This run uses the ASAP7 PDK with modified .lib files. The gates' delay, capacitance and power values were changed, so the results differ from those of the original ASAP7. The other PDK files (.lef, .gds, wire RC) are unchanged.

$ cat src/rtl/glb_proc_arbiter.sv
// rtl/glb_proc_arbiter.sv - round-robin arbiter sharing the global buffer processor port
// Issues at most one read or write per cycle; in-order read returns are routed back via a tag FIFO.
module glb_proc_arbiter #(
  parameter int NUM_REQ         = 4,
  parameter int ADDR_WIDTH      = 20,
  parameter int DATA_WIDTH      = 64,
  parameter int MAX_OUTSTANDING = 4
) (
  input  logic                                 clk,
  input  logic                                 reset,
  input  logic [NUM_REQ-1:0]                   req_valid,
  output logic [NUM_REQ-1:0]                   req_ready,
  input  logic [NUM_REQ-1:0]                   req_wr,
  input  logic [NUM_REQ*ADDR_WIDTH-1:0]        req_addr,
  input  logic [NUM_REQ*DATA_WIDTH-1:0]        req_wr_data,
  input  logic [NUM_REQ*(DATA_WIDTH/8)-1:0]    req_wr_strb,
  output logic [NUM_REQ-1:0]                   rsp_valid,
  output logic [DATA_WIDTH-1:0]                rsp_data,
  output logic                                 proc_wr_en,
  output logic [DATA_WIDTH/8-1:0]              proc_wr_strb,
  output logic [ADDR_WIDTH-1:0]                proc_wr_addr,
  output logic [DATA_WIDTH-1:0]                proc_wr_data,
  output logic                                 proc_rd_en,
  output logic [ADDR_WIDTH-1:0]                proc_rd_addr,
  input  logic [DATA_WIDTH-1:0]                proc_rd_data,
  input  logic                                 proc_rd_data_valid,
  output logic [$clog2(MAX_OUTSTANDING):0]     rd_outstanding,
  output logic                                 err_unexpected_rsp
);

  localparam int STRB_WIDTH = DATA_WIDTH / 8;
  localparam int IDX_W      = $clog2(NUM_REQ);
  localparam int TAG_PTR_W  = $clog2(MAX_OUTSTANDING);
  localparam int CNT_W      = TAG_PTR_W + 1;

  logic [IDX_W-1:0]      ptr_q, ptr_d;
  logic [IDX_W-1:0]      tag_mem_q [MAX_OUTSTANDING];
  logic [IDX_W-1:0]      tag_mem_d [MAX_OUTSTANDING];
  logic [TAG_PTR_W-1:0]  tag_wr_ptr_q, tag_wr_ptr_d;
  logic [TAG_PTR_W-1:0]  tag_rd_ptr_q, tag_rd_ptr_d;
  logic [CNT_W-1:0]      cnt_q, cnt_d;
  logic                  err_q, err_d;

  logic                  wr_en_q, wr_en_d;
  logic [STRB_WIDTH-1:0] wr_strb_q, wr_strb_d;
  logic [ADDR_WIDTH-1:0] wr_addr_q, wr_addr_d;
  logic [DATA_WIDTH-1:0] wr_data_q, wr_data_d;
  logic                  rd_en_q, rd_en_d;
  logic [ADDR_WIDTH-1:0] rd_addr_q, rd_addr_d;

  logic [NUM_REQ-1:0]    rsp_valid_q, rsp_valid_d;
  logic [DATA_WIDTH-1:0] rsp_data_q, rsp_data_d;

  logic                  fifo_full;
  logic [NUM_REQ-1:0]    eligible;
  logic                  grant_found;
  logic [IDX_W-1:0]      grant_idx;
  logic [IDX_W:0]        rr_sum;
  logic [IDX_W-1:0]      rr_idx;
  logic                  grant_wr;
  logic                  push;
  logic                  pop;
  logic [IDX_W-1:0]      head_idx;

  // Eligibility looks only at the registered count, so the global buffer
  // return never reaches req_ready combinationally.
  always_comb begin
    fifo_full   = (cnt_q == CNT_W'(MAX_OUTSTANDING));
    eligible    = req_valid & (req_wr | {NUM_REQ{~fifo_full}});
    grant_found = 1'b0;
    grant_idx   = '0;
    rr_sum      = '0;
    rr_idx      = '0;
    for (int k = 0; k < NUM_REQ; k++) begin
      rr_sum = {1'b0, ptr_q} + (IDX_W+1)'(k);
      if (rr_sum >= (IDX_W+1)'(NUM_REQ)) begin
        rr_sum = rr_sum - (IDX_W+1)'(NUM_REQ);
      end
      rr_idx = rr_sum[IDX_W-1:0];
      if (!grant_found && eligible[rr_idx]) begin
        grant_found = 1'b1;
        grant_idx   = rr_idx;
      end
    end
    req_ready = '0;
    if (grant_found) begin
      req_ready[grant_idx] = 1'b1;
    end
  end

  always_comb begin
    grant_wr = req_wr[grant_idx];
    push     = grant_found && !grant_wr;
    pop      = proc_rd_data_valid && (cnt_q != '0);
    head_idx = tag_mem_q[tag_rd_ptr_q];

    ptr_d = ptr_q;
    if (grant_found) begin
      ptr_d = (grant_idx == IDX_W'(NUM_REQ - 1)) ? '0 : grant_idx + 1'b1;
    end

    wr_en_d   = grant_found && grant_wr;
    rd_en_d   = push;
    wr_strb_d = wr_strb_q;
    wr_addr_d = wr_addr_q;
    wr_data_d = wr_data_q;
    rd_addr_d = rd_addr_q;
    if (grant_found && grant_wr) begin
      wr_strb_d = req_wr_strb[int'(grant_idx)*STRB_WIDTH +: STRB_WIDTH];
      wr_addr_d = req_addr[int'(grant_idx)*ADDR_WIDTH +: ADDR_WIDTH];
      wr_data_d = req_wr_data[int'(grant_idx)*DATA_WIDTH +: DATA_WIDTH];
    end
    if (push) begin
      rd_addr_d = req_addr[int'(grant_idx)*ADDR_WIDTH +: ADDR_WIDTH];
    end

    tag_mem_d    = tag_mem_q;
    tag_wr_ptr_d = tag_wr_ptr_q;
    tag_rd_ptr_d = tag_rd_ptr_q;
    if (push) begin
      tag_mem_d[tag_wr_ptr_q] = grant_idx;
      tag_wr_ptr_d            = tag_wr_ptr_q + 1'b1;
    end
    if (pop) begin
      tag_rd_ptr_d = tag_rd_ptr_q + 1'b1;
    end

    case ({push, pop})
      2'b10:   cnt_d = cnt_q + 1'b1;
      2'b01:   cnt_d = cnt_q - 1'b1;
      default: cnt_d = cnt_q;
    endcase

    err_d = err_q || (proc_rd_data_valid && (cnt_q == '0));

    rsp_valid_d = '0;
    rsp_data_d  = rsp_data_q;
    if (pop) begin
      rsp_valid_d[head_idx] = 1'b1;
      rsp_data_d            = proc_rd_data;
    end
  end

  always_ff @(posedge clk or posedge reset) begin
    if (reset) begin
      ptr_q        <= '0;
      tag_mem_q    <= '{default: '0};
      tag_wr_ptr_q <= '0;
      tag_rd_ptr_q <= '0;
      cnt_q        <= '0;
      err_q        <= 1'b0;
      wr_en_q      <= 1'b0;
      wr_strb_q    <= '0;
      wr_addr_q    <= '0;
      wr_data_q    <= '0;
      rd_en_q      <= 1'b0;
      rd_addr_q    <= '0;
      rsp_valid_q  <= '0;
      rsp_data_q   <= '0;
    end else begin
      ptr_q        <= ptr_d;
      tag_mem_q    <= tag_mem_d;
      tag_wr_ptr_q <= tag_wr_ptr_d;
      tag_rd_ptr_q <= tag_rd_ptr_d;
      cnt_q        <= cnt_d;
      err_q        <= err_d;
      wr_en_q      <= wr_en_d;
      wr_strb_q    <= wr_strb_d;
      wr_addr_q    <= wr_addr_d;
      wr_data_q    <= wr_data_d;
      rd_en_q      <= rd_en_d;
      rd_addr_q    <= rd_addr_d;
      rsp_valid_q  <= rsp_valid_d;
      rsp_data_q   <= rsp_data_d;
    end
  end

  assign proc_wr_en         = wr_en_q;
  assign proc_wr_strb       = wr_strb_q;
  assign proc_wr_addr       = wr_addr_q;
  assign proc_wr_data       = wr_data_q;
  assign proc_rd_en         = rd_en_q;
  assign proc_rd_addr       = rd_addr_q;
  assign rsp_valid          = rsp_valid_q;
  assign rsp_data           = rsp_data_q;
  assign rd_outstanding     = cnt_q;
  assign err_unexpected_rsp = err_q;

endmodule
$ cat config.mk
export PLATFORM = asap7
export DESIGN_NAME = glb_proc_arbiter
export DESIGN_NICKNAME = d
export VERILOG_FILES = /design/src/rtl/glb_proc_arbiter.sv
export SDC_FILE = /design/constraint.sdc
export NUM_CORES = 1
export LEC_CHECK = 0
export BUFFER_PORTS_ARGS = -buffer_cell BUFx2_ASAP7_75t_R
export CAP_MARGIN = 5
export CORE_MARGIN = 2
export CORE_UTILIZATION = 45
export CORNER = TC
export DETAILED_ROUTE_END_ITERATION = 6
export GPL_ROUTABILITY_DRIVEN = 0
export GPL_TIMING_DRIVEN = 0
export PLACE_DENSITY_LB_ADDON = 0.12
export SLEW_MARGIN = 20
export SYNTH_ARGS = -nofsm -noshare
export SYNTH_HDL_FRONTEND = slang
export SYNTH_SLANG_ARGS = --single-unit
export TC_NLDM_LIB_FILES = /design/modified/asap7sc7p5t_AO_RVT_TT_nldm_211120.lib /design/modified/asap7sc7p5t_INVBUF_RVT_TT_nldm_220122.lib /design/modified/asap7sc7p5t_OA_RVT_TT_nldm_211120.lib /design/modified/asap7sc7p5t_SIMPLE_RVT_TT_nldm_211120.lib /design/modified/asap7sc7p5t_SEQ_RVT_TT_nldm_220123.lib
$ cat constraint.sdc
# times in ps, capacitances in fF
create_clock -name clk -period 450 [get_ports clk]
set_input_delay 90 -clock clk [delete_from_list [all_inputs] [get_ports clk]]
set_output_delay 90 -clock clk [all_outputs]
set_load 5 [all_outputs]
$ cat asap7_excerpts/config.mk
# From asap7/config.mk (excerpt)
# The design's config.mk overrides what is set with ?=.
export DONT_USE_CELLS          = *x1p*_ASAP7* *xp*_ASAP7*
export DONT_USE_CELLS          += SDF* ICG*
export IO_PLACER_H             ?= M4
export IO_PLACER_V             ?= M5
export MIN_ROUTING_LAYER       ?= M2
export MIN_CLK_ROUTING_LAYER   ?= M4
export MAX_ROUTING_LAYER       ?= M7
$ cat asap7_excerpts/tech.lef
# From asap7/lef/asap7_tech_1x_201209.lef (excerpt)
LAYER M1
  TYPE ROUTING ;
  DIRECTION VERTICAL ;
  PITCH 0.036 ;
  WIDTH 0.018 ;
END M1
LAYER M2
  TYPE ROUTING ;
  DIRECTION HORIZONTAL ;
  WIDTH 0.018 ;
  PITCH 0.045 0.036 ;
END M2
LAYER M3
  TYPE ROUTING ;
  DIRECTION VERTICAL ;
  PITCH 0.036 ;
  WIDTH 0.018 ;
END M3
LAYER M4
  TYPE ROUTING ;
  DIRECTION HORIZONTAL ;
  PITCH 0.048 ;
  WIDTH 0.024 ;
END M4
LAYER M5
  TYPE ROUTING ;
  DIRECTION VERTICAL ;
  PITCH 0.048 ;
  WIDTH 0.024 ;
END M5
LAYER M6
  TYPE ROUTING ;
  DIRECTION HORIZONTAL ;
  PITCH 0.064 ;
  WIDTH 0.032 ;
END M6
LAYER M7
  TYPE ROUTING ;
  DIRECTION VERTICAL ;
  PITCH 0.064 ;
  WIDTH 0.032 ;
  TYPE ROUTING ;
  DIRECTION VERTICAL ;
END M7
# From asap7/lef/asap7sc7p5t_28_R_1x_220121a.lef (excerpt)
SITE asap7sc7p5t
  CLASS CORE ;
  SIZE 0.054 BY 0.270 ;
END asap7sc7p5t
$ cat asap7_excerpts/setRC.tcl
# From asap7/setRC.tcl (excerpt)
# kohm/um and fF/um, for estimates until the routed wires are extracted.
set_layer_rc -layer M2 -resistance 4.62311E-02 -capacitance 1.84542E-01
set_layer_rc -layer M3 -resistance 3.63251E-02 -capacitance 1.53955E-01
set_layer_rc -layer M4 -resistance 2.03083E-02 -capacitance 1.89434E-01
set_layer_rc -layer M5 -resistance 1.93005E-02 -capacitance 1.71593E-01
set_layer_rc -layer M6 -resistance 1.18619E-02 -capacitance 1.76146E-01
set_layer_rc -layer M7 -resistance 1.25311E-02 -capacitance 1.47030E-01
set_wire_rc -signal -resistance 3.23151E-02 -capacitance 1.73323E-01
set_wire_rc -clock -resistance 5.13971E-02 -capacitance 1.44549E-01
$ cat asap7_excerpts/modified/cells.lib
/* Modified .lib (not the original ASAP7 values) */
/* Excerpt of the modified library that the flow read. Cells: for some kinds of gate, the type with
   the most instances after synthesis (run 1). Some cells of the worst setup path after layout (run
   1) are included. Some of that path's arcs have their delay table, with only the index points near
   the path's slews and loads. The other tables are samples, cut to their first index points. Units
   and nominal conditions, the same in each file, are given once. Other cells, attributes and tables
   are omitted. */
/* /design/modified/asap7sc7p5t_AO_RVT_TT_nldm_211120.lib (modified) */
library (asap7sc7p5t_AO_RVT_TT_nldm_211120) {
  delay_model : table_lookup;
  capacitive_load_unit (1,ff);
  leakage_power_unit : "1pW";
  time_unit : "1ps";
  voltage_unit : "1V";
  nom_voltage : 0.7;
  lu_table_template (delay_template_7x7_x1) {
    variable_1 : input_net_transition;
    variable_2 : total_output_net_capacitance;
  }
  power_lut_template (power_template_7x7_x1) {
    variable_1 : input_transition_time;
    variable_2 : total_output_net_capacitance;
  }
  cell (AO21x1_ASAP7_75t_R) {
    area : 0.08748;
    leakage_power () {
      value : 272.999;
    }
    pin (Y) {
      direction : output;
      function : "(A1 * A2) + (B)";
      timing () {
        related_pin : "A1";
        timing_sense : positive_unate;
        timing_type : combinational;
        cell_rise (delay_template_7x7_x1) {
          index_1 ("5, 10");
          index_2 ("0.72, 1.44, 2.88");
          values ( \
            "13.6311, 16.3065, 21.1681", \
            "14.5368, 17.211, 22.068" \
          );
        }
      }
      internal_power () {
        related_pin : "B";
        when : "(!A1 * !A2)";
        rise_power (power_template_7x7_x1) {
          index_1 ("5, 10");
          index_2 ("0.72, 1.44");
          values ( \
            "0.0768147, 0.0798958", \
            "0.0736531, 0.0765601" \
          );
        }
      }
    }
    pin (A1) {
      direction : input;
      capacitance : 0.478181;
    }
    pin (A2) {
      direction : input;
      capacitance : 0.490217;
    }
    pin (B) {
      direction : input;
      capacitance : 0.490834;
    }
  }
}
/* /design/modified/asap7sc7p5t_INVBUF_RVT_TT_nldm_220122.lib (modified) */
library (asap7sc7p5t_INVBUF_RVT_TT_nldm_211120) {
  lu_table_template (delay_template_7x7_x1) {
    variable_1 : input_net_transition;
    variable_2 : total_output_net_capacitance;
  }
  cell (BUFx2_ASAP7_75t_R) {
    area : 0.0729;
    leakage_power () {
      value : 159.618;
    }
    pin (Y) {
      direction : output;
      function : "A";
      timing () {
        related_pin : "A";
        timing_sense : positive_unate;
        timing_type : combinational;
        cell_rise (delay_template_7x7_x1) {
          index_1 ("5, 10, 20, 40, 80");
          index_2 ("2.88, 5.76, 11.52");
          values ( \
            "17.2155, 22.2949, 32.019", \
            "18.6676, 23.84, 33.5063", \
            "21.4326, 26.4895, 36.1535", \
            "26.0736, 31.1832, 40.8886", \
            "32.3299, 37.4766, 47.2341" \
          );
        }
      }
    }
    pin (A) {
      direction : input;
      capacitance : 0.42208;
    }
  }
  cell (INVx1_ASAP7_75t_R) {
    area : 0.04374;
    leakage_power () {
      value : 74.1803;
    }
    pin (Y) {
      direction : output;
      function : "!A";
      timing () {
        related_pin : "A";
        timing_sense : negative_unate;
        timing_type : combinational;
        cell_rise (delay_template_7x7_x1) {
          index_1 ("5, 10");
          index_2 ("0.72, 1.44");
          values ( \
            "5.73293, 8.16824", \
            "7.22047, 9.6412" \
          );
        }
      }
    }
    pin (A) {
      direction : input;
      capacitance : 0.619928;
    }
  }
}
/* /design/modified/asap7sc7p5t_OA_RVT_TT_nldm_211120.lib (modified) */
library (asap7sc7p5t_OA_RVT_TT_nldm_211120) {
  lu_table_template (delay_template_7x7_x1) {
    variable_1 : input_net_transition;
    variable_2 : total_output_net_capacitance;
  }
  cell (OA211x2_ASAP7_75t_R) {
    area : 0.11664;
    leakage_power () {
      value : 373.933;
    }
    pin (Y) {
      direction : output;
      function : "(A1 * B * C) + (A2 * B * C)";
    }
    pin (A1) {
      direction : input;
      capacitance : 0.390474;
    }
    pin (A2) {
      direction : input;
      capacitance : 0.413526;
    }
    pin (B) {
      direction : input;
      capacitance : 0.31505;
    }
    pin (C) {
      direction : input;
      capacitance : 0.323563;
    }
  }
  cell (OA21x2_ASAP7_75t_R) {
    area : 0.10206;
    pin (Y) {
      direction : output;
      function : "(A1 * B) + (A2 * B)";
      timing () {
        related_pin : "A1";
        timing_sense : positive_unate;
        timing_type : combinational;
        cell_rise (delay_template_7x7_x1) {
          index_1 ("10, 20");
          index_2 ("1.44, 2.88, 5.76");
          values ( \
            "21.1985, 24.6533, 30.6463", \
            "24.3016, 27.704, 33.7075" \
          );
        }
      }
    }
    pin (A1) {
      direction : input;
      capacitance : 0.443747;
    }
    pin (A2) {
      direction : input;
      capacitance : 0.467913;
    }
    pin (B) {
      direction : input;
      capacitance : 0.458123;
    }
  }
}
/* /design/modified/asap7sc7p5t_SIMPLE_RVT_TT_nldm_211120.lib (modified) */
library (asap7sc7p5t_SIMPLE_RVT_TT_nldm_211120) {
  lu_table_template (delay_template_7x7_x1) {
    variable_1 : input_net_transition;
    variable_2 : total_output_net_capacitance;
  }
  power_lut_template (power_template_7x7_x1) {
    variable_1 : input_transition_time;
    variable_2 : total_output_net_capacitance;
  }
  cell (AND2x2_ASAP7_75t_R) {
    area : 0.08748;
    leakage_power () {
      value : 289.087;
    }
    pin (Y) {
      direction : output;
      function : "(A * B)";
      internal_power () {
        related_pin : "B";
        rise_power (power_template_7x7_x1) {
          index_1 ("5, 10");
          index_2 ("1.44, 2.88, 5.76");
          values ( \
            "0.112062, 0.117135, 0.12233", \
            "0.109898, 0.114915, 0.120229" \
          );
        }
      }
    }
    pin (A) {
      direction : input;
      capacitance : 0.372161;
    }
    pin (B) {
      direction : input;
      capacitance : 0.405268;
    }
  }
  cell (AND3x1_ASAP7_75t_R) {
    area : 0.08748;
    pin (Y) {
      direction : output;
      function : "(A * B * C)";
      timing () {
        related_pin : "C";
        timing_sense : positive_unate;
        timing_type : combinational;
        cell_rise (delay_template_7x7_x1) {
          index_1 ("20, 40");
          index_2 ("5.76, 11.52");
          values ( \
            "35.5361, 52.4548", \
            "37.8652, 54.8028" \
          );
        }
      }
    }
    pin (A) {
      direction : input;
      capacitance : 0.454111;
    }
    pin (B) {
      direction : input;
      capacitance : 0.425822;
    }
    pin (C) {
      direction : input;
      capacitance : 0.425263;
    }
  }
  cell (NAND2x1_ASAP7_75t_R) {
    area : 0.08748;
    leakage_power () {
      value : 165.136;
    }
    pin (Y) {
      direction : output;
      function : "(!A) + (!B)";
    }
    pin (A) {
      direction : input;
      capacitance : 0.851557;
    }
    pin (B) {
      direction : input;
      capacitance : 0.851685;
    }
  }
  cell (NAND2x2_ASAP7_75t_R) {
    area : 0.1458;
    pin (Y) {
      direction : output;
      function : "(!A) + (!B)";
      timing () {
        related_pin : "A";
        timing_sense : negative_unate;
        timing_type : combinational;
        cell_rise (delay_template_7x7_x1) {
          index_1 ("10, 20");
          index_2 ("1.44, 2.88, 5.76");
          values ( \
            "10.9214, 13.6465, 19.0099", \
            "14.238, 17.0079, 22.3277" \
          );
        }
      }
    }
    pin (A) {
      direction : input;
      capacitance : 1.65296;
    }
    pin (B) {
      direction : input;
      capacitance : 1.75399;
    }
  }
  cell (NOR2x1_ASAP7_75t_R) {
    area : 0.08748;
    leakage_power () {
      value : 105.861;
    }
    pin (Y) {
      direction : output;
      function : "(!A * !B)";
      timing () {
        related_pin : "A";
        timing_sense : negative_unate;
        timing_type : combinational;
        cell_rise (delay_template_7x7_x1) {
          index_1 ("5, 10");
          index_2 ("0.72, 1.44");
          values ( \
            "5.31779, 6.92535", \
            "6.17932, 7.79957" \
          );
        }
      }
    }
    pin (A) {
      direction : input;
      capacitance : 0.791074;
    }
    pin (B) {
      direction : input;
      capacitance : 0.803572;
    }
  }
  cell (OR2x2_ASAP7_75t_R) {
    area : 0.08748;
    leakage_power () {
      value : 187.733;
    }
    pin (Y) {
      direction : output;
      function : "(A) + (B)";
    }
    pin (A) {
      direction : input;
      capacitance : 0.395239;
    }
    pin (B) {
      direction : input;
      capacitance : 0.406196;
    }
  }
  cell (OR3x1_ASAP7_75t_R) {
    area : 0.08748;
    pin (Y) {
      direction : output;
      function : "(A) + (B) + (C)";
      timing () {
        related_pin : "B";
        timing_sense : positive_unate;
        timing_type : combinational;
        cell_rise (delay_template_7x7_x1) {
          index_1 ("10, 20");
          index_2 ("2.88, 5.76");
          values ( \
            "17.6203, 25.8589", \
            "19.8296, 28.0899" \
          );
        }
      }
    }
    pin (A) {
      direction : input;
      capacitance : 0.461377;
    }
    pin (B) {
      direction : input;
      capacitance : 0.431388;
    }
    pin (C) {
      direction : input;
      capacitance : 0.431611;
    }
  }
  cell (TIEHIx1_ASAP7_75t_R) {
    area : 0.04374;
    leakage_power () {
      value : 1.06974;
    }
    pin (H) {
      direction : output;
      function : "1";
    }
  }
  cell (XNOR2x2_ASAP7_75t_R) {
    area : 0.16038;
    leakage_power () {
      value : 361.902;
    }
    pin (Y) {
      direction : output;
      function : "(A * B) + (!A * !B)";
      timing () {
        related_pin : "A";
        timing_sense : positive_unate;
        timing_type : combinational;
        when : "B";
        cell_rise (delay_template_7x7_x1) {
          index_1 ("5, 10, 20");
          index_2 ("1.44, 2.88");
          values ( \
            "16.0878, 18.8028", \
            "16.936, 19.6507", \
            "18.5876, 21.2933" \
          );
        }
      }
    }
    pin (A) {
      direction : input;
      capacitance : 0.904569;
    }
    pin (B) {
      direction : input;
      capacitance : 0.874524;
    }
  }
}
/* /design/modified/asap7sc7p5t_SEQ_RVT_TT_nldm_220123.lib (modified) */
library (asap7sc7p5t_SEQ_RVT_TT_nldm_220123) {
  lu_table_template (delay_template_7x7) {
    variable_1 : input_net_transition;
    variable_2 : total_output_net_capacitance;
  }
  power_lut_template (passive_power_template_7x1) {
    variable_1 : input_transition_time;
  }
  cell (DFFASRHQNx1_ASAP7_75t_R) {
    area : 0.37908;
    leakage_power () {
      value : 354.923;
    }
    pin (QN) {
      direction : output;
      function : "IQN";
      timing () {
        related_pin : "CLK";
        timing_sense : non_unate;
        timing_type : rising_edge;
        cell_fall (delay_template_7x7) {
          index_1 ("10, 20, 40");
          index_2 ("0.72, 1.44, 2.88");
          values ( \
            "32.4167, 35.9147, 41.3672", \
            "34.4311, 37.9301, 43.3837", \
            "37.8259, 41.3291, 46.7843" \
          );
        }
      }
    }
    pin (CLK) {
      direction : input;
      capacitance : 0.402722;
      internal_power () {
        when : "(!D * !RESETN * !SETN * !QN)";
        rise_power (passive_power_template_7x1) {
          index_1 ("5, 10");
          values ( \
            "0.234972, 0.232415" \
          );
        }
      }
    }
    pin (D) {
      direction : input;
      capacitance : 0.488661;
    }
    pin (RESETN) {
      direction : input;
      capacitance : 0.643617;
    }
    pin (SETN) {
      direction : input;
      capacitance : 0.939122;
    }
    ff (IQN,IQNN) {
      clear : "!SETN";
      clocked_on : "CLK";
      next_state : "!D";
      preset : "!RESETN";
    }
  }
}
The following results are with the modified .lib, not the original.
# Word-level counts from Yosys, hierarchy flattened
# Cells that the tools add are included.
[totals]
reg_bits = 200
inputBits = 443
out_inout_bits = 190
[classes]
n_addsub = 12
n_mul = 1
magnitude_cmp = 15
eq_ne = 4
shift = 3
muxes = 36
bitwise = 5
reduce_logical = 18
[op_table]
columns = ["operator", "count"]
rows = [
  ["$shiftx A256 B9 Y64", 1],
  ["$shiftx A80 B8 Y20", 1],
  ["$shiftx A32 B6 Y8", 1],
  ["$mux W2", 12],
  ["$lt A2 B3 Y1 const B", 6],
  ["$ge A3 B3 Y1 const B", 5],
  ["$mux W1", 11],
  ["$bmux W1 S2", 5],
  ["$logic_and A1 B1 Y1", 10],
  ["$bwmux W8", 1],
  ["$mux W4", 2],
  ["$sub A2 B1 Y2 const B", 4],
  ["$add A2 B1 Y2 const B", 3],
  ["$add A2 B2 Y3 const B", 2],
  ["$not A2 Y3", 2],
  ["$pmux W3 S2", 1],
  ["$mul A2 B3 Y5 const B", 1],
  ["$and A4 B4 Y4", 1],
  ["$bmux W2 S2", 1],
  ["$demux W1 S2", 2],
  ["$demux W2 S2", 1],
  ["$eq A2 B2 Y1 const B", 2],
  ["$ge A2 B1 Y1 const B", 2],
  ["$logic_not A1 Y1", 4],
  ["13 further kinds", 13],
]

# Longest topological paths before layout
# Gate-level depths: netlist (run 1).
[logic_depth]
depth_word = 22
mapped_depth = 14
mapped_depth_nobuf = 10

# Least setup slack after synthesis (run 1)
# No wires, ideal clock.
[synth_path]
path_kind = "input to output"
from = "input req_wr[0]"
to = "output req_ready[0]"
arrival_time_ps = 283.9
setup_slack_ps = 76.1
path_stages = 8
cell_sequence = "OR2x2 > OA211x2 > OA211x2 > OR3x1 > BUFx2 > BUFx2 > BUFx2 > AND3x1"
[synth_via]
elab_chain_len = 19
word_cells_on_any_way = 30
cone_classes = "2 x order compare; 19 x mux; 2 x bitwise; 7 x reduce/logical"
[synth_lines]
columns = ["item", "line_no", "source"]
rows = [
  ["start, declared", "13", "input logic [NUM_REQ-1:0] req_wr,"],
  ["$or A4 B4 Y4 *", "69", "eligible = req_valid & (req_wr | {NUM_REQ{~fifo_full}});"],
  ["$and A4 B4 Y4 *", "69", ""],
  ["$bmux W1 S2", "80", "if (!grant_found && eligible[rr_idx]) begin"],
  ["$mux W1 (implied by the code)", "80", ""],
  ["$mux W1", "80", ""],
  ["$logic_not A1 Y1", "80", ""],
  ["$logic_and A1 B1 Y1", "80", ""],
  ["$mux W1", "80", ""],
  ["[... 3 more ...]", "n/a", ""],
  ["$logic_not A1 Y1", "80", ""],
  ["$logic_and A1 B1 Y1", "80", ""],
  ["$mux W2", "80", ""],
  ["$lt A2 B3 Y1 (implied by the code) / $ge A2 B1 Y1 (equally long branches)", "87", "req_ready[grant_idx] = 1'b1;"],
  ["$logic_and A1 B1 Y1 (implied by the code)", "87", ""],
  ["$mux W1 (implied by the code)", "87", ""],
  ["$demux W1 S2", "87", ""],
  ["$mux W4 *", "86", "if (grant_found) begin"],
  ["end, declared", "12", "output logic [NUM_REQ-1:0] req_ready,"],
]
# Mark *: on every way between the ends. The rest lies on a longest branch, timed or not. The select of a mux whose other input is x is not followed.

# Final worst setup path (run 1)
[layout_path]
from = "register cnt_q[0] (netlist: rd_outstanding[0])"
to = "output req_ready[3]"
[layout_via]
elab_chain_len = 21
word_cells_on_any_way = 32
cone_classes = "2 x order compare; 1 x eq/ne; 19 x mux; 3 x bitwise; 7 x reduce/logical"
[layout_lines]
columns = ["item", "line_no", "source"]
rows = [
  ["start, declared", "41", "logic [CNT_W-1:0] cnt_q, cnt_d;"],
  ["start signal, assigned", "165", "cnt_q <= cnt_d;"],
  ["$eq A3 B3 Y1 *", "68", "fifo_full = (cnt_q == CNT_W'(MAX_OUTSTANDING));"],
  ["$not A1 Y1 *", "69", ""],
  ["$or A4 B4 Y4 *", "69", ""],
  ["$and A4 B4 Y4 *", "69", ""],
  ["$bmux W1 S2", "80", ""],
  ["$mux W1 (implied by the code)", "80", ""],
  ["$mux W1", "80", ""],
  ["$logic_not A1 Y1", "80", ""],
  ["[... 5 more ...]", "n/a", ""],
  ["$logic_not A1 Y1", "80", ""],
  ["$logic_and A1 B1 Y1", "80", ""],
  ["$mux W2", "80", ""],
  ["$lt A2 B3 Y1 (implied by the code) / $ge A2 B1 Y1 (equally long branches)", "87", ""],
  ["$logic_and A1 B1 Y1 (implied by the code)", "87", ""],
  ["$mux W1 (implied by the code)", "87", ""],
  ["$demux W1 S2", "87", ""],
  ["$mux W4 *", "86", ""],
]
# Marks and branches as above.

# Cells and area after synthesis (run 1), for the excerpt's cell types
[synth_cells_by_type]
columns = ["lib_cell", "count", "total_area_um2"]
rows = [
  ["AND2x2", 244, 21.345],
  ["INVx1", 221, 9.667],
  ["DFFASRHQNx1", 200, 75.816],
  ["AO21x1", 175, 15.309],
  ["OR2x2", 110, 9.623],
  ["BUFx2", 98, 7.144],
  ["OA211x2", 96, 11.197],
  ["OR3x1", 79, 6.911],
  ["OA21x2", 74, 7.552],
  ["NAND2x1", 24, 2.100],
  ["AND3x1", 10, 0.875],
  ["XNOR2x2", 5, 0.802],
  ["NOR2x1", 4, 0.350],
  ["NAND2x2", 2, 0.292],
  ["TIEHIx1", 1, 0.044],
  ["types not in the excerpt (15)", 97, 11.270],
  ["total", 1440, 180.296],
]

# Slew, load and delay along the final worst setup path (run 1)
# Extracted parasitics: loads include the wires, and delays are computed at the effective capacitance, not at the whole load.
[layout_path_start]
path_kind = "register to output"
launch_clk_at_ps = 67.0
[layout_arcs]
columns = ["lib_cell", "arc", "edge_in_out", "input_wire_delay_ps", "in_slew_ps", "output_load_fF", "arc_delay_ps"]
rows = [
  ["DFFASRHQNx1", "CLK -> QN", "rise -> fall", 0.0, 15.1, 0.83, 34.0],
  ["BUFx4f", "A -> Y", "fall -> fall", 0.1, 13.1, 5.11, 18.9],
  ["NAND2x2", "A -> Y", "fall -> rise", 0.5, 11.7, 2.04, 12.5],
  ["BUFx6f", "A -> Y", "rise -> rise", 0.3, 15.1, 7.89, 18.2],
  ["OA21x2", "A1 -> Y", "rise -> rise", 0.7, 14.1, 1.50, 22.6],
  ["OR3x1", "B -> Y", "rise -> rise", 0.1, 11.6, 4.15, 21.4],
  ["AND3x1", "C -> Y", "rise -> rise", 0.4, 29.6, 6.26, 37.6],
  ["BUFx2", "A -> Y", "rise -> rise", 0.5, 46.3, 6.83, 33.1],
  ["BUFx2", "A -> Y", "rise -> rise", 1.1, 30.7, 7.50, 31.0],
  ["AND2x2", "B -> Y", "rise -> rise", 1.8, 33.2, 0.49, 18.5],
  ["BUFx2", "A -> Y", "rise -> rise", 0.0, 6.3, 5.54, 21.9],
]
[layout_path_end]
arrival_time_ps = 343.0
required_time_ps = 360.0
setup_slack_ps = 17.0

The following results are with the modified .lib, not the original.
==> qor.yml, run 1 <==
status:
  status: "finished, final reports clean"
worst_setup_path:
  critical_path.max_fanout: 10
  cpMostUsedCell: "BUFx2"
  cp.required_ps: 360
  critical_path.top_delay_family: "buffers and inverters"
  slowest_stage: "AND3x1"
  criticalPathCategory: "flop to output port"
  crit_chain: "BUFx4f > NAND2x2 > BUFx6f > OA21x2 > OR3x1 > AND3x1 > BUFx2 > BUFx2 > AND2x2 > BUFx2"
  cp-end-kind: "output port"
  crit_buf_inv: 5
  max_stage_delay_ps: 38
  setup.worst_path.start_class: "flop"
  arrival_ps: 343
drt:
  wl_per_cell_um: 2.721
  drt-m2-wl_um: 2053
  wirelength_um: 6669
  m3_length_um: 2696
  dr.pass1.iters: 4
  vias_per_cell: 6.681
  wl_m4_um: 1207
  drc: 0
  vias: 16380
  drt_iter0_drc: 419
  postRouteAntennaNets: 0
logic_synthesis:
  ys_seq_elements: 200
  yosys.area_share.simple_pct: 23.71
  yosysWarnings: 1
  seq_area_frac_synth_pct: 42.05
  netlist_area_um2: 180.3
  synth_area_per_cell_um2: 0.1252
  synth_compound_area_share_pct: 23.91
  synthCells: 1440
  synthXorXnorAreaFrac_pct: 0.4448
  synth_top_area_share_pct: 42.05
  synth.distinct_cells: 30
  synthAdderAreaFrac_pct: 0
  synth_comb_area_leader: "compound AO/OA/AOI/OAI gates"
  yosysTopAreaCell: "DFFASRHQNx1"
  yosys-top-cells-area: "DFFASRHQNx1 42%, AND2x2 12%, AO21x1 8.5%, OA211x2 6.2%, INVx1 5.4%"
global_routing:
  grt_pass1_vias: 15270
  grt_usage_pct: 13.43
  grt.overflow.total: 0
  grt_max_degree: 76
  grt_pass1_wl_um: 9449
timing:
  slew_headroom_pct: 56.50
  final_hold_viol_count: 0
  setup_viol: 0
  hold_ws_ps: 35.85
  post-route-period-util_pct: 96.22
  worst_slack_ps: 16.99
  max_freq_mhz: 2309
  skew_ps: 4.464
  period_needed_ps: 433.0
  setup_tns_ps: 0
  drv_slew: 0
  tightest_slew_ps: 139.2
  rsz0062_at_grt: "no"
cts:
  hold_buffers: 0
  htreeDepth: 4
  clk_latency_ps: 67
  cts_made_buffers: 17
  cts_tree: "built"
  clock-sinks: 200
  cts_root_buffer: "BUFx4"
  path_clk_slew_ps: 15
  cts.path.max_buffers: 2
floorplan:
  initial_utilization_pct: 45.91
  die_y_um: 24.02
  ios: 633
  die_area_um2: 576.8
  rows: 73
  fp.coreArea_um2: 392.7
  die_w_um: 24.02
placed_design:
  dp_slack_ps: -3.748
  dp_hpwl_um: 5728
  placement.io_buffers: 632
final_layout:
  final_cell_mix: "725 x BUFx2, 244 x AND2x2, 220 x INVx1, 200 x DFFASRHQNx1, 200 x TIEHIx1"
  syn2layout_area_growth_pct: 37.36
  drive_gt1_share_pct: 56.79
  nets: 2735
  diodes: 0
  final_common_cell: "BUFx2"
  utilization_pct: 63.06
power_and_ir_drop:
  p_per_area_nw_per_um2: 15050
  finalPower_mw: 3.728
  p_leak_nw: 280.5
  irDropWorstVdd_mv: 4.251
job:
  drv_cap: 0
worst_hold_path:
  min_path_type: "flop to flop"
-- cells in the mapped netlist --
| master | count |
|---|---|
| DFFASRHQNx1 | 200 |
| OA21x2 | 74 |
| AOI21x1 | 21 |
| NAND2x1 | 24 |
| OR2x2 | 110 |
| INVx2 | 1 |
| NOR2x1 | 4 |
| NAND3x1 | 1 |
| BUFx6f | 1 |
| AO21x1 | 175 |
| BUFx4f | 2 |
| OAI21x1 | 51 |
| BUFx2 | 98 |
| XNOR2x2 | 5 |
| AOI22x1 | 1 |
| TIEHIx1 | 1 |
| OR3x1 | 79 |
| NOR3x1 | 1 |
| OR5x1 | 1 |
| NAND2x2 | 2 |
| AO221x1 | 1 |
| AND3x1 | 10 |
| INVx1 | 221 |
| BUFx3 | 6 |
| AND2x2 | 244 |
| OA211x2 | 96 |
| OR4x1 | 4 |
| AO22x1 | 1 |
| AND4x1 | 4 |
| AO211x2 | 1 |
-- per-layer routing --
layer	share of wire (%)	vias up	GRT usage, %
M5	11	10	8.419
M4	18	414	10.44
M1	-	6135	-
M6	0.10	0	0.04181
M3	40	1433	23.05
M2	31	8383	25.40
M7	0	-	0
-- through the flow --
stage               cells  area [µm²]
finish               2451       247.7
global route         2451       247.7
CTS                  2450       247.5
detailed placement   2419       240.0
global placement     2417       239.3
floorplan            1639       189.0
-- registers in the layout (all words and copies together) (netlist names) --
| signal | flops |
|---|---|
| tag_wr_ptr_q | 2 |
| proc_rd_addr | 20 |
| proc_wr_data | 64 |
| rd_outstanding | 3 |
| rsp_valid | 4 |
| tag_rd_ptr_q | 2 |
| proc_wr_addr | 20 |
| ptr_q | 2 |
| tag_mem_q | 8 |
| err_unexpected_rsp | 1 |
| rsp_data | 64 |
| proc_wr_en | 1 |
| proc_wr_strb | 8 |
| proc_rd_en | 1 |
-- kinds of logic (layout without fill, tap and decap cells) --
| logic type | Yosys count | after routing |
|---|---|---|
| xor+xnor | 5 | 5 |
| simple gates | 484 | 484 |
| buf+inv | 329 | 995 |
| compound gates | 421 | 421 |
| other cells | 1 | 200 |
| flops | 200 | 200 |
-- power breakdown --
part / leakage (nW) / switching, mW / internal (mW)
Combinational: 225 / 1.41 / 0.970
Clock: 11.2 / 0.190 / 0.247
Sequential: 44.3 / 0.0964 / 0.818
Total: 280 / 1.69 / 2.03
-- worst paths after layout --
check	startpoint	end	slack (ps)	depth (start not counted)
min in group asynchronous	reset	rsp_data[29]	50	2
worst max-delay path	rd_outstanding[0]	req_ready[3]	17	10
worst max register to register	rd_outstanding[0]	proc_rd_addr[15]	87	13
worst min register to register	tag_mem_q[5]	tag_mem_q[5]	36	1
worst min-delay path	tag_mem_q[5]	tag_mem_q[5]	36	1
max in group asynchronous	reset	proc_wr_strb[1]	294	3
-- final cells by class --
type | count | area, µm²
plain buffers | 103 | 7.771
clock buffers | 21 | 5.118
clock inverters | 11 | 2.172
fillers | 2298 | 145.1
inverters | 222 | 9.783
multi-input cells | 910 | 86.93
flip-flops and latches | 200 | 75.82
well taps | 146 | 4.257
tie cells | 200 | 8.748
repair buffers | 638 | 47.06
-- repair_timing --
| action | 4_1_cts | 5_1_grt |
|---|---|---|
| setup buffers | 1 | 3 |
| resized for setup | 3 | 0 |
| pin swaps | 0 | 1 |
| endpoints found under the setup margin | 4 | 4 |
No activity file was read; power rests on OpenSTA's default activity.
==> run 2, diff against run 1 <==
--- a/config.mk
+++ b/config.mk
@@ -6,7 +6,6 @@
 export NUM_CORES = 1
 export LEC_CHECK = 0
 export BUFFER_PORTS_ARGS = -buffer_cell BUFx2_ASAP7_75t_R
-export CAP_MARGIN = 5
 export CORE_MARGIN = 2
 export CORE_UTILIZATION = 45
 export CORNER = TC
@@ -14,6 +13,7 @@
 export GPL_ROUTABILITY_DRIVEN = 0
 export GPL_TIMING_DRIVEN = 0
 export PLACE_DENSITY_LB_ADDON = 0.12
+export REMOVE_ABC_BUFFERS = 1
 export SLEW_MARGIN = 20
 export SYNTH_ARGS = -nofsm -noshare
 export SYNTH_HDL_FRONTEND = slang
The following results are with the modified .lib, not the original.
==> run 2 against run 1 <==
Compared with the run above: worst setup slack worse by 0.99 ps; clock skew up 0.54 ps; flip-flop and latch count unchanged; critical endpoint is now proc_wr_data[58]; largest power group unchanged; critical path depth up 3.
==> qor.yml, run 2 (synthesis gave the netlist of run 1 again) <==
status:
  status: "finished, final reports clean"
final_layout:
  nets: 2665  # -2.6%
  seqCellArea_um2: 75.82  # unchanged
  diodes: 0  # unchanged
  syn2layout_area_growth_pct: 36.84
  final_common_cell: "BUFx2"
  multi_input_comb_area_um2: 86.81  # -0.13%
  final_cell_mix: "633 x BUFx2, 244 x AND2x2, 219 x INVx1, 200 x DFFASRHQNx1, 200 x TIEHIx1"
  drive_gt1_share_pct: 55.48  # -1.3 points
  fillerInstances: 2265  # -1.4%
cts:
  clock-sinks: 200  # unchanged
  post_cts_resized: 1  # -2
  cts.path.max_buffers: 2  # unchanged
  cts_root_buffer: "BUFx4"
  post-cts-setup-buffer-count: 0  # -1
  cts_made_buffers: 17  # unchanged
  clk_latency_ps: 66  # about the same
  htreeDepth: 4  # unchanged
  hold_buffers: 0  # unchanged
  cts_tree: "built"
  path_clk_slew_ps: 15  # about the same
worst_setup_path:
  critical_path.max_fanout: 45  # +35
  reg2reg_slack_ps: 16  # -71 ps
  critical_path.top_delay_family: "compound AO/OA/AOI/OAI gates"
  max_stage_delay_ps: 50  # +13 ps
  r2r_cells: 13  # unchanged
  setup.worst_path.start_class: "flop"
  r2r_start: "rd_outstanding[0]"
  crit_buf_inv: 4  # -1
  slowest_stage: "OA211x2"
  arrival_ps: 496  # +153 ps
  cp.required_ps: 512  # +152 ps
  cp-end-kind: "flop"
  criticalPathCategory: "flop to flop"
  crit_chain: "NAND2x2 > OAI21x1 > OA211x2 > OR3x2 > BUFx12f > AO211x2 > OA21x2 > NAND2x2 > BUFx16f > INVx2 > BUFx16f > OA211x2 > AO21x1"
  reg2reg_to: "proc_wr_data[58]"
drt:
  maxUsedRoutingLayer: "M6"
  m3_length_um: 2500  # -7.3%
  wirelength_um: 6265  # -6.1%
  wl_per_cell_um: 2.631  # -3.3%
  wl_m4_um: 1182  # -2.1%
  drc: 0  # unchanged
  dr.pass1.iters: 4  # unchanged
  vias_per_cell: 6.779  # +1.5%
  postRouteAntennaNets: 0  # unchanged
  vias: 16140  # -1.4%
  drt-m2-wl_um: 1946  # -5.2%
  drt_iter0_drc: 269  # -36%
placed_design:
  placement.io_buffers: 632  # unchanged
  dp_slack_ps: -31.88  # -28.13 ps
  dp_hpwl_um: 5245  # -8.4%
power_and_ir_drop:
  p_sw_mw: 1.666  # -1.6%
  irDropWorstVdd_mv: 5.560  # +31%
  p_per_area_nw_per_um2: 15010  # -0.32%
  p_int_mw: 2.035  # about the same
  sw_frac_of_total_pct: 45.01  # -0.40 points
  finalPower_mw: 3.702  # -0.70%
  clock_power_share_pct: 10.2  # -1.5 points
  comb_power_share_pct: 64.9  # +1.1 points
  p_leak_nw: 284.9  # +1.6%
  power_frac_seq_pct: 24.9  # +0.4 points
timing:
  post-route-period-util_pct: 96.44  # +0.22 points
  setup_viol: 0  # unchanged
  drv_slew: 0  # unchanged
  final_hold_viol_count: 0  # unchanged
  max_freq_mhz: 2304  # -0.23%
  tightest_slew_ps: 226.0  # +86.82 ps
  period_needed_ps: 434.0  # +0.9868 ps
  rsz0062_at_grt: "no"
  slew_headroom_pct: 29.37  # -27 points
  skew_ps: 5.008  # +0.5441 ps
  worst_slack_ps: 16.00  # -0.9868 ps
worst_hold_path:
  hp-start: "tag_mem_q[2]"
  min_path_type: "flop to flop"
  worstHoldPathCells: 1  # unchanged
  hold_path_end: "tag_mem_q[2]"
floorplan:
  die_w_um: 24.02  # unchanged
  ios: 633  # unchanged
  rows: 73  # unchanged
  die_area_um2: 576.8  # unchanged
  initial_utilization_pct: 45.91  # unchanged
  fp.coreArea_um2: 392.7  # unchanged
  die_y_um: 24.02  # unchanged
global_routing:
  grt.overflow.total: 0  # unchanged
  grt_pass1_vias: 14870  # -2.6%
  grt_pass1_wl_um: 9133  # -3.3%
  grt_usage_pct: 12.67  # -0.76 points
  grt_max_degree: 72  # -5.3%
job:
  drv_cap: 0  # unchanged
[run 2: final cells by class]
cell class | instances | area share, %
clock inverter | 12 | 0.7150
timing repair buffer | 671 | 22.52
clock buffer | 20 | 1.619
inverter | 222 | 3.965
sequential | 200 | 30.73
tap | 146 | 1.726
tie | 200 | 3.546
multi-input combinational | 910 | 35.18
[run 2: per-stage QoR]
stage | util, % | hold slack [ps] | instances | area, µm² | TNS, ps
after global routing | 62.82 | 34.67 | 2381 | 246.7 | 0
after floorplan | - | 33.78 | 1532 | 181.0 | -49992
after detailed placement | 61.31 | 36.16 | 2349 | 240.8 | -1271
final | 62.82 | 35.74 | 2381 | 246.7 | 0
after global placement | 58.89 | 35.63 | 2310 | 231.3 | -104492
after CTS | 62.81 | 35.92 | 2381 | 246.7 | 0
[run 2: power by group through the flow]
stage	clock, mW	sequential, mW	combinational, mW
3_5_place_dp	0	0.934	2.41
3_3_place_gp	0	0.933	2.28
6_report	0.377	0.923	2.40
4_1_cts	0.381	0.925	2.42
2_1_floorplan	0	0.921	1.67
5_1_grt	0.398	0.937	2.52
[run 2: worst max-delay path by stage]
stage,depth (start not counted),to,slack (ps),start
global placement,11,proc_wr_data[53],-585,req_wr[0]
finish,13,proc_wr_data[58],16,rd_outstanding[0]
global route,13,proc_wr_data[58],0.1,rd_outstanding[0]
detailed placement,12,rd_outstanding[1],-32,req_wr[0]
CTS,11,rd_outstanding[1],4,rd_outstanding[0]
floorplan,10,proc_wr_data[0],-351,req_wr[3]
[run 2: worst register-to-register path, stage delays in order (launching register included)]
cell and delay [ps]:
DFFASRHQNx1 50, NAND2x2 32, OAI21x1 21, OA211x2 45
OR3x2 40, BUFx12f 23, AO211x2 21, OA21x2 18
NAND2x2 25, BUFx16f 28, INVx2 24, BUFx16f 22
OA211x2 66, AO21x1 18
[run 2: per-layer routing]
metal	GRT usage [%]	vias to the layer above
M4	10.20	379
M1	-	5996
M5	7.403	8
M7	0	-
M6	0.1254	0
M2	24.91	8353
M3	21.03	1404
==> run 3, diff against run 2 <==
--- a/config.mk
+++ b/config.mk
@@ -5,6 +5,8 @@
 export SDC_FILE = /design/constraint.sdc
 export NUM_CORES = 1
 export LEC_CHECK = 0
+export ABC_AREA = 1
+export ABC_CLOCK_PERIOD_IN_PS = 450
 export BUFFER_PORTS_ARGS = -buffer_cell BUFx2_ASAP7_75t_R
 export CORE_MARGIN = 2
 export CORE_UTILIZATION = 45
The following results are with the modified .lib, not the original.
==> run 3 against run 2 <==
Compared with the run above: wire length grew 0.16%; synthesized cell count shrank 4.0%; die area grew 0.99%; critical path depth shrank 1; register-to-register slack gained 43 ps; critical endpoint is now req_ready[2]; largest cell class unchanged; highest routed layer unchanged.
==> qor.yml, run 3 <==
status:
  status: "finished, final reports clean"
final_layout:
  final_cell_mix: "631 x BUFx2, 314 x NOR2x1, 224 x INVx1, 200 x DFFASRHQNx1, 200 x TIEHIx1"
  diodes: 0  # unchanged
  seqCellArea_um2: 75.82  # unchanged
  final_common_cell: "BUFx2"
  syn2layout_area_growth_pct: 34.56
  fillerInstances: 2213  # -2.3%
  drive_gt1_share_pct: 33.81  # -22 points
  nets: 2613  # -2.0%
  multi_input_comb_area_um2: 87.68  # +1.0%
cts:
  htreeDepth: 4  # unchanged
  clk_latency_ps: 66  # about the same
  path_clk_slew_ps: 14  # about the same
  clock-sinks: 200  # unchanged
  cts_tree: "built"
  cts_made_buffers: 17  # unchanged
  cts_root_buffer: "BUFx4"
  cts.path.max_buffers: 2  # unchanged
drt:
  wl_per_cell_um: 2.694  # +2.4%
  postRouteAntennaNets: 0  # unchanged
  wirelength_um: 6275  # +0.16%
  vias_per_cell: 6.764  # -0.22%
  drt_iter0_drc: 308  # +14%
  vias: 15750  # -2.4%
  drc: 0  # unchanged
  dr.pass1.iters: 4  # unchanged
timing:
  hold_ws_ps: 40.35  # +4.611 ps
  max_freq_mhz: 2254  # -2.2%
  slew_headroom_pct: 34.37  # +5.0 points
  final_hold_viol_count: 0  # unchanged
  rsz0062_at_grt: "yes"
  skew_ps: 5.098  # +0.08976 ps
  post-route-period-util_pct: 98.61  # +2.2 points
  setup_viol: 0  # unchanged
  period_needed_ps: 443.7  # +9.749 ps
  tightest_slew_ps: 210.0  # -16.02 ps
  drv_slew: 0  # unchanged
worst_setup_path:
  max_stage_delay_ps: 43  # -7 ps
  crit_buf_inv: 3  # -1
  cp-end-kind: "output port"
  cp.required_ps: 360  # -152 ps
  cpMostUsedCell: "NOR3x1"
  arrival_ps: 354  # -143 ps
  critical_path.max_fanout: 39  # -13%
  setup.worst_path.start_class: "flop"
  crit_chain: "NAND2x2 > NOR3x1 > NOR3x1 > NOR2x1 > INVx1 > NOR2x1 > NOR3x1 > NOR3x1 > NOR2x2 > NOR2x2 > BUFx16f > BUFx3"
  criticalPathCategory: "flop to output port"
  slowest_stage: "DFFASRHQNx1"
  critical_path.top_delay_family: "simple AND/OR/NAND/NOR gates"
logic_synthesis:
  yosys-top-cells-area: "DFFASRHQNx1 42%, NOR2x1 15%, AND3x1 8.2%, AOI21x1 8.2%, AOI22x1 6.6%"
  yosysTopAreaCell: "DFFASRHQNx1"
  synthCells: 1382  # -4.0%
  synth-main-ff-cell: "DFFASRHQNx1"
  ys_seq_elements: 200  # unchanged
  synth_area_per_cell_um2: 0.1320  # +5.4%
  async_reset_ff_share_pct: 100.0  # unchanged
  synth_top_area_share_pct: 41.56  # -0.49 points
  yosysMostFrequentCell: "NOR2x1"
  synth.distinct_cells: 27  # -10%
  seq_area_frac_synth_pct: 41.56  # -0.49 points
  ys_top_cells_by_count: "310 x NOR2x1, 225 x INVx1, 200 x DFFASRHQNx1"
  yosysWarnings: 1  # unchanged
  netlist_area_um2: 182.4  # +1.2%
placed_design:
  dp_hpwl_um: 5052  # -3.7%
  placement.io_buffers: 632  # unchanged
job:
  drv_cap: 0  # unchanged
global_routing:
  grt_usage_pct: 12.47  # -0.20 points
  grt_max_degree: 99  # +38%
  grt_use_m3_pct: 21.09  # +0.059 points
  grt_pass1_wl_um: 8989  # -1.6%
  m2_usage_pct: 25.20  # +0.28 points
  busiest_layer: "M2"
  grt_pass1_vias: 14400  # -3.2%
  grt.overflow.total: 0  # unchanged
  grtUsagem4_pct: 9.951  # -0.25 points
floorplan:
  fp.coreArea_um2: 394.9  # +0.54%
  rows: 73  # unchanged
  die_y_um: 24.13  # +0.49%
  die_area_um2: 582.5  # +0.99%
  ios: 633  # unchanged
  initial_utilization_pct: 46.20  # +0.29 points
  die_w_um: 24.13  # +0.49%
worst_hold_path:
  min_path_type: "flop to flop"
[run 3: path summary, 6_finish.rpt]
kind	start	endpoint	slack [ps]	cells past startpoint
setup / recovery	rd_outstanding[0]	req_ready[2]	6	12
hold / removal	proc_wr_data[28]	proc_wr_data[28]	40	3
setup reg to reg	rd_outstanding[0]	proc_wr_data[12]	59	22
hold reg to reg	proc_wr_data[28]	proc_wr_data[28]	40	3
max in group asynchronous	reset	proc_rd_addr[2]	312	3
min in group asynchronous	reset	rsp_data[34]	44	2
[run 3: repair_timing]
action	CTS	global route
endpoints found under the setup margin	4	3
hold buffers	0	0
pin swaps	4	2
gates cloned	5	1
setup buffers	5	4
gates resized for setup	8	12
[run 3: layer usage]
layer  up-vias  routed length, µm
M7           -                  0
M6           0                  2
M3        1387               2535
M1        5807                  -
M4         353               1231
M2        8202               1960
M5           4                546
[run 3: worst reg2reg max path, stage by stage (launching register included)]
cell	delay, ps
DFFASRHQNx1	43
NAND2x2	24
NOR3x1	16
NOR3x1	12
NOR2x2	9
INVx2	9
NOR2x2	7
NOR2x2	6
INVx1	6
NOR2x1	6
NOR2x1	7
INVx3	11
NOR2x2	11
BUFx3	19
INVx1	8
NOR2x1	10
NOR2x1	9
NOR2x2	19
BUFx16f	31
BUFx16f	36
BUFx16f	38
AND3x1	37
NOR2x1	6
[run 3: area by class of cell]
type	instances	share of cell area (%)
Clock buffer	23	1.883
Inverter	230	4.241
Multi-Input combinational cell	861	35.72
Tap cell	146	1.734
Tie cell	200	3.564
Timing Repair Buffer	660	21.54
Sequential cell	200	30.89
Clock inverter	9	0.4277
[run 3: metrics by stage]
| step | setup slack (ps) | util (%) | cell area [µm²] | TNS [ps] | std cells |
|---|---|---|---|---|---|
| global placement | -188.7 | 58.85 | 232.4 | -47145 | 2265 |
| CTS | 3.403 | 61.99 | 244.8 | 0 | 2324 |
| finish | 6.253 | 62.16 | 245.5 | 0 | 2329 |
| detailed placement | -55.98 | 60.24 | 237.9 | -529.3 | 2282 |
| global route | -5.067 | 62.16 | 245.5 | -5.171 | 2329 |
| floorplan | -43.51 | - | 182.0 | -9248 | 1487 |
[run 3: kinds of logic after synthesis]
family	synth area share (%)
and+or+nand+nor	27.68
buffers and inverters	10.54
AOI/OAI and AO/OA	19.58
DFF	41.56
xor gates and xnor gates	0.6154
other	0.02398
Power of run 3 is left out: the tool's default activity adds up to more than one toggle a clock period on the data nets, which glitch-free logic cannot reach.
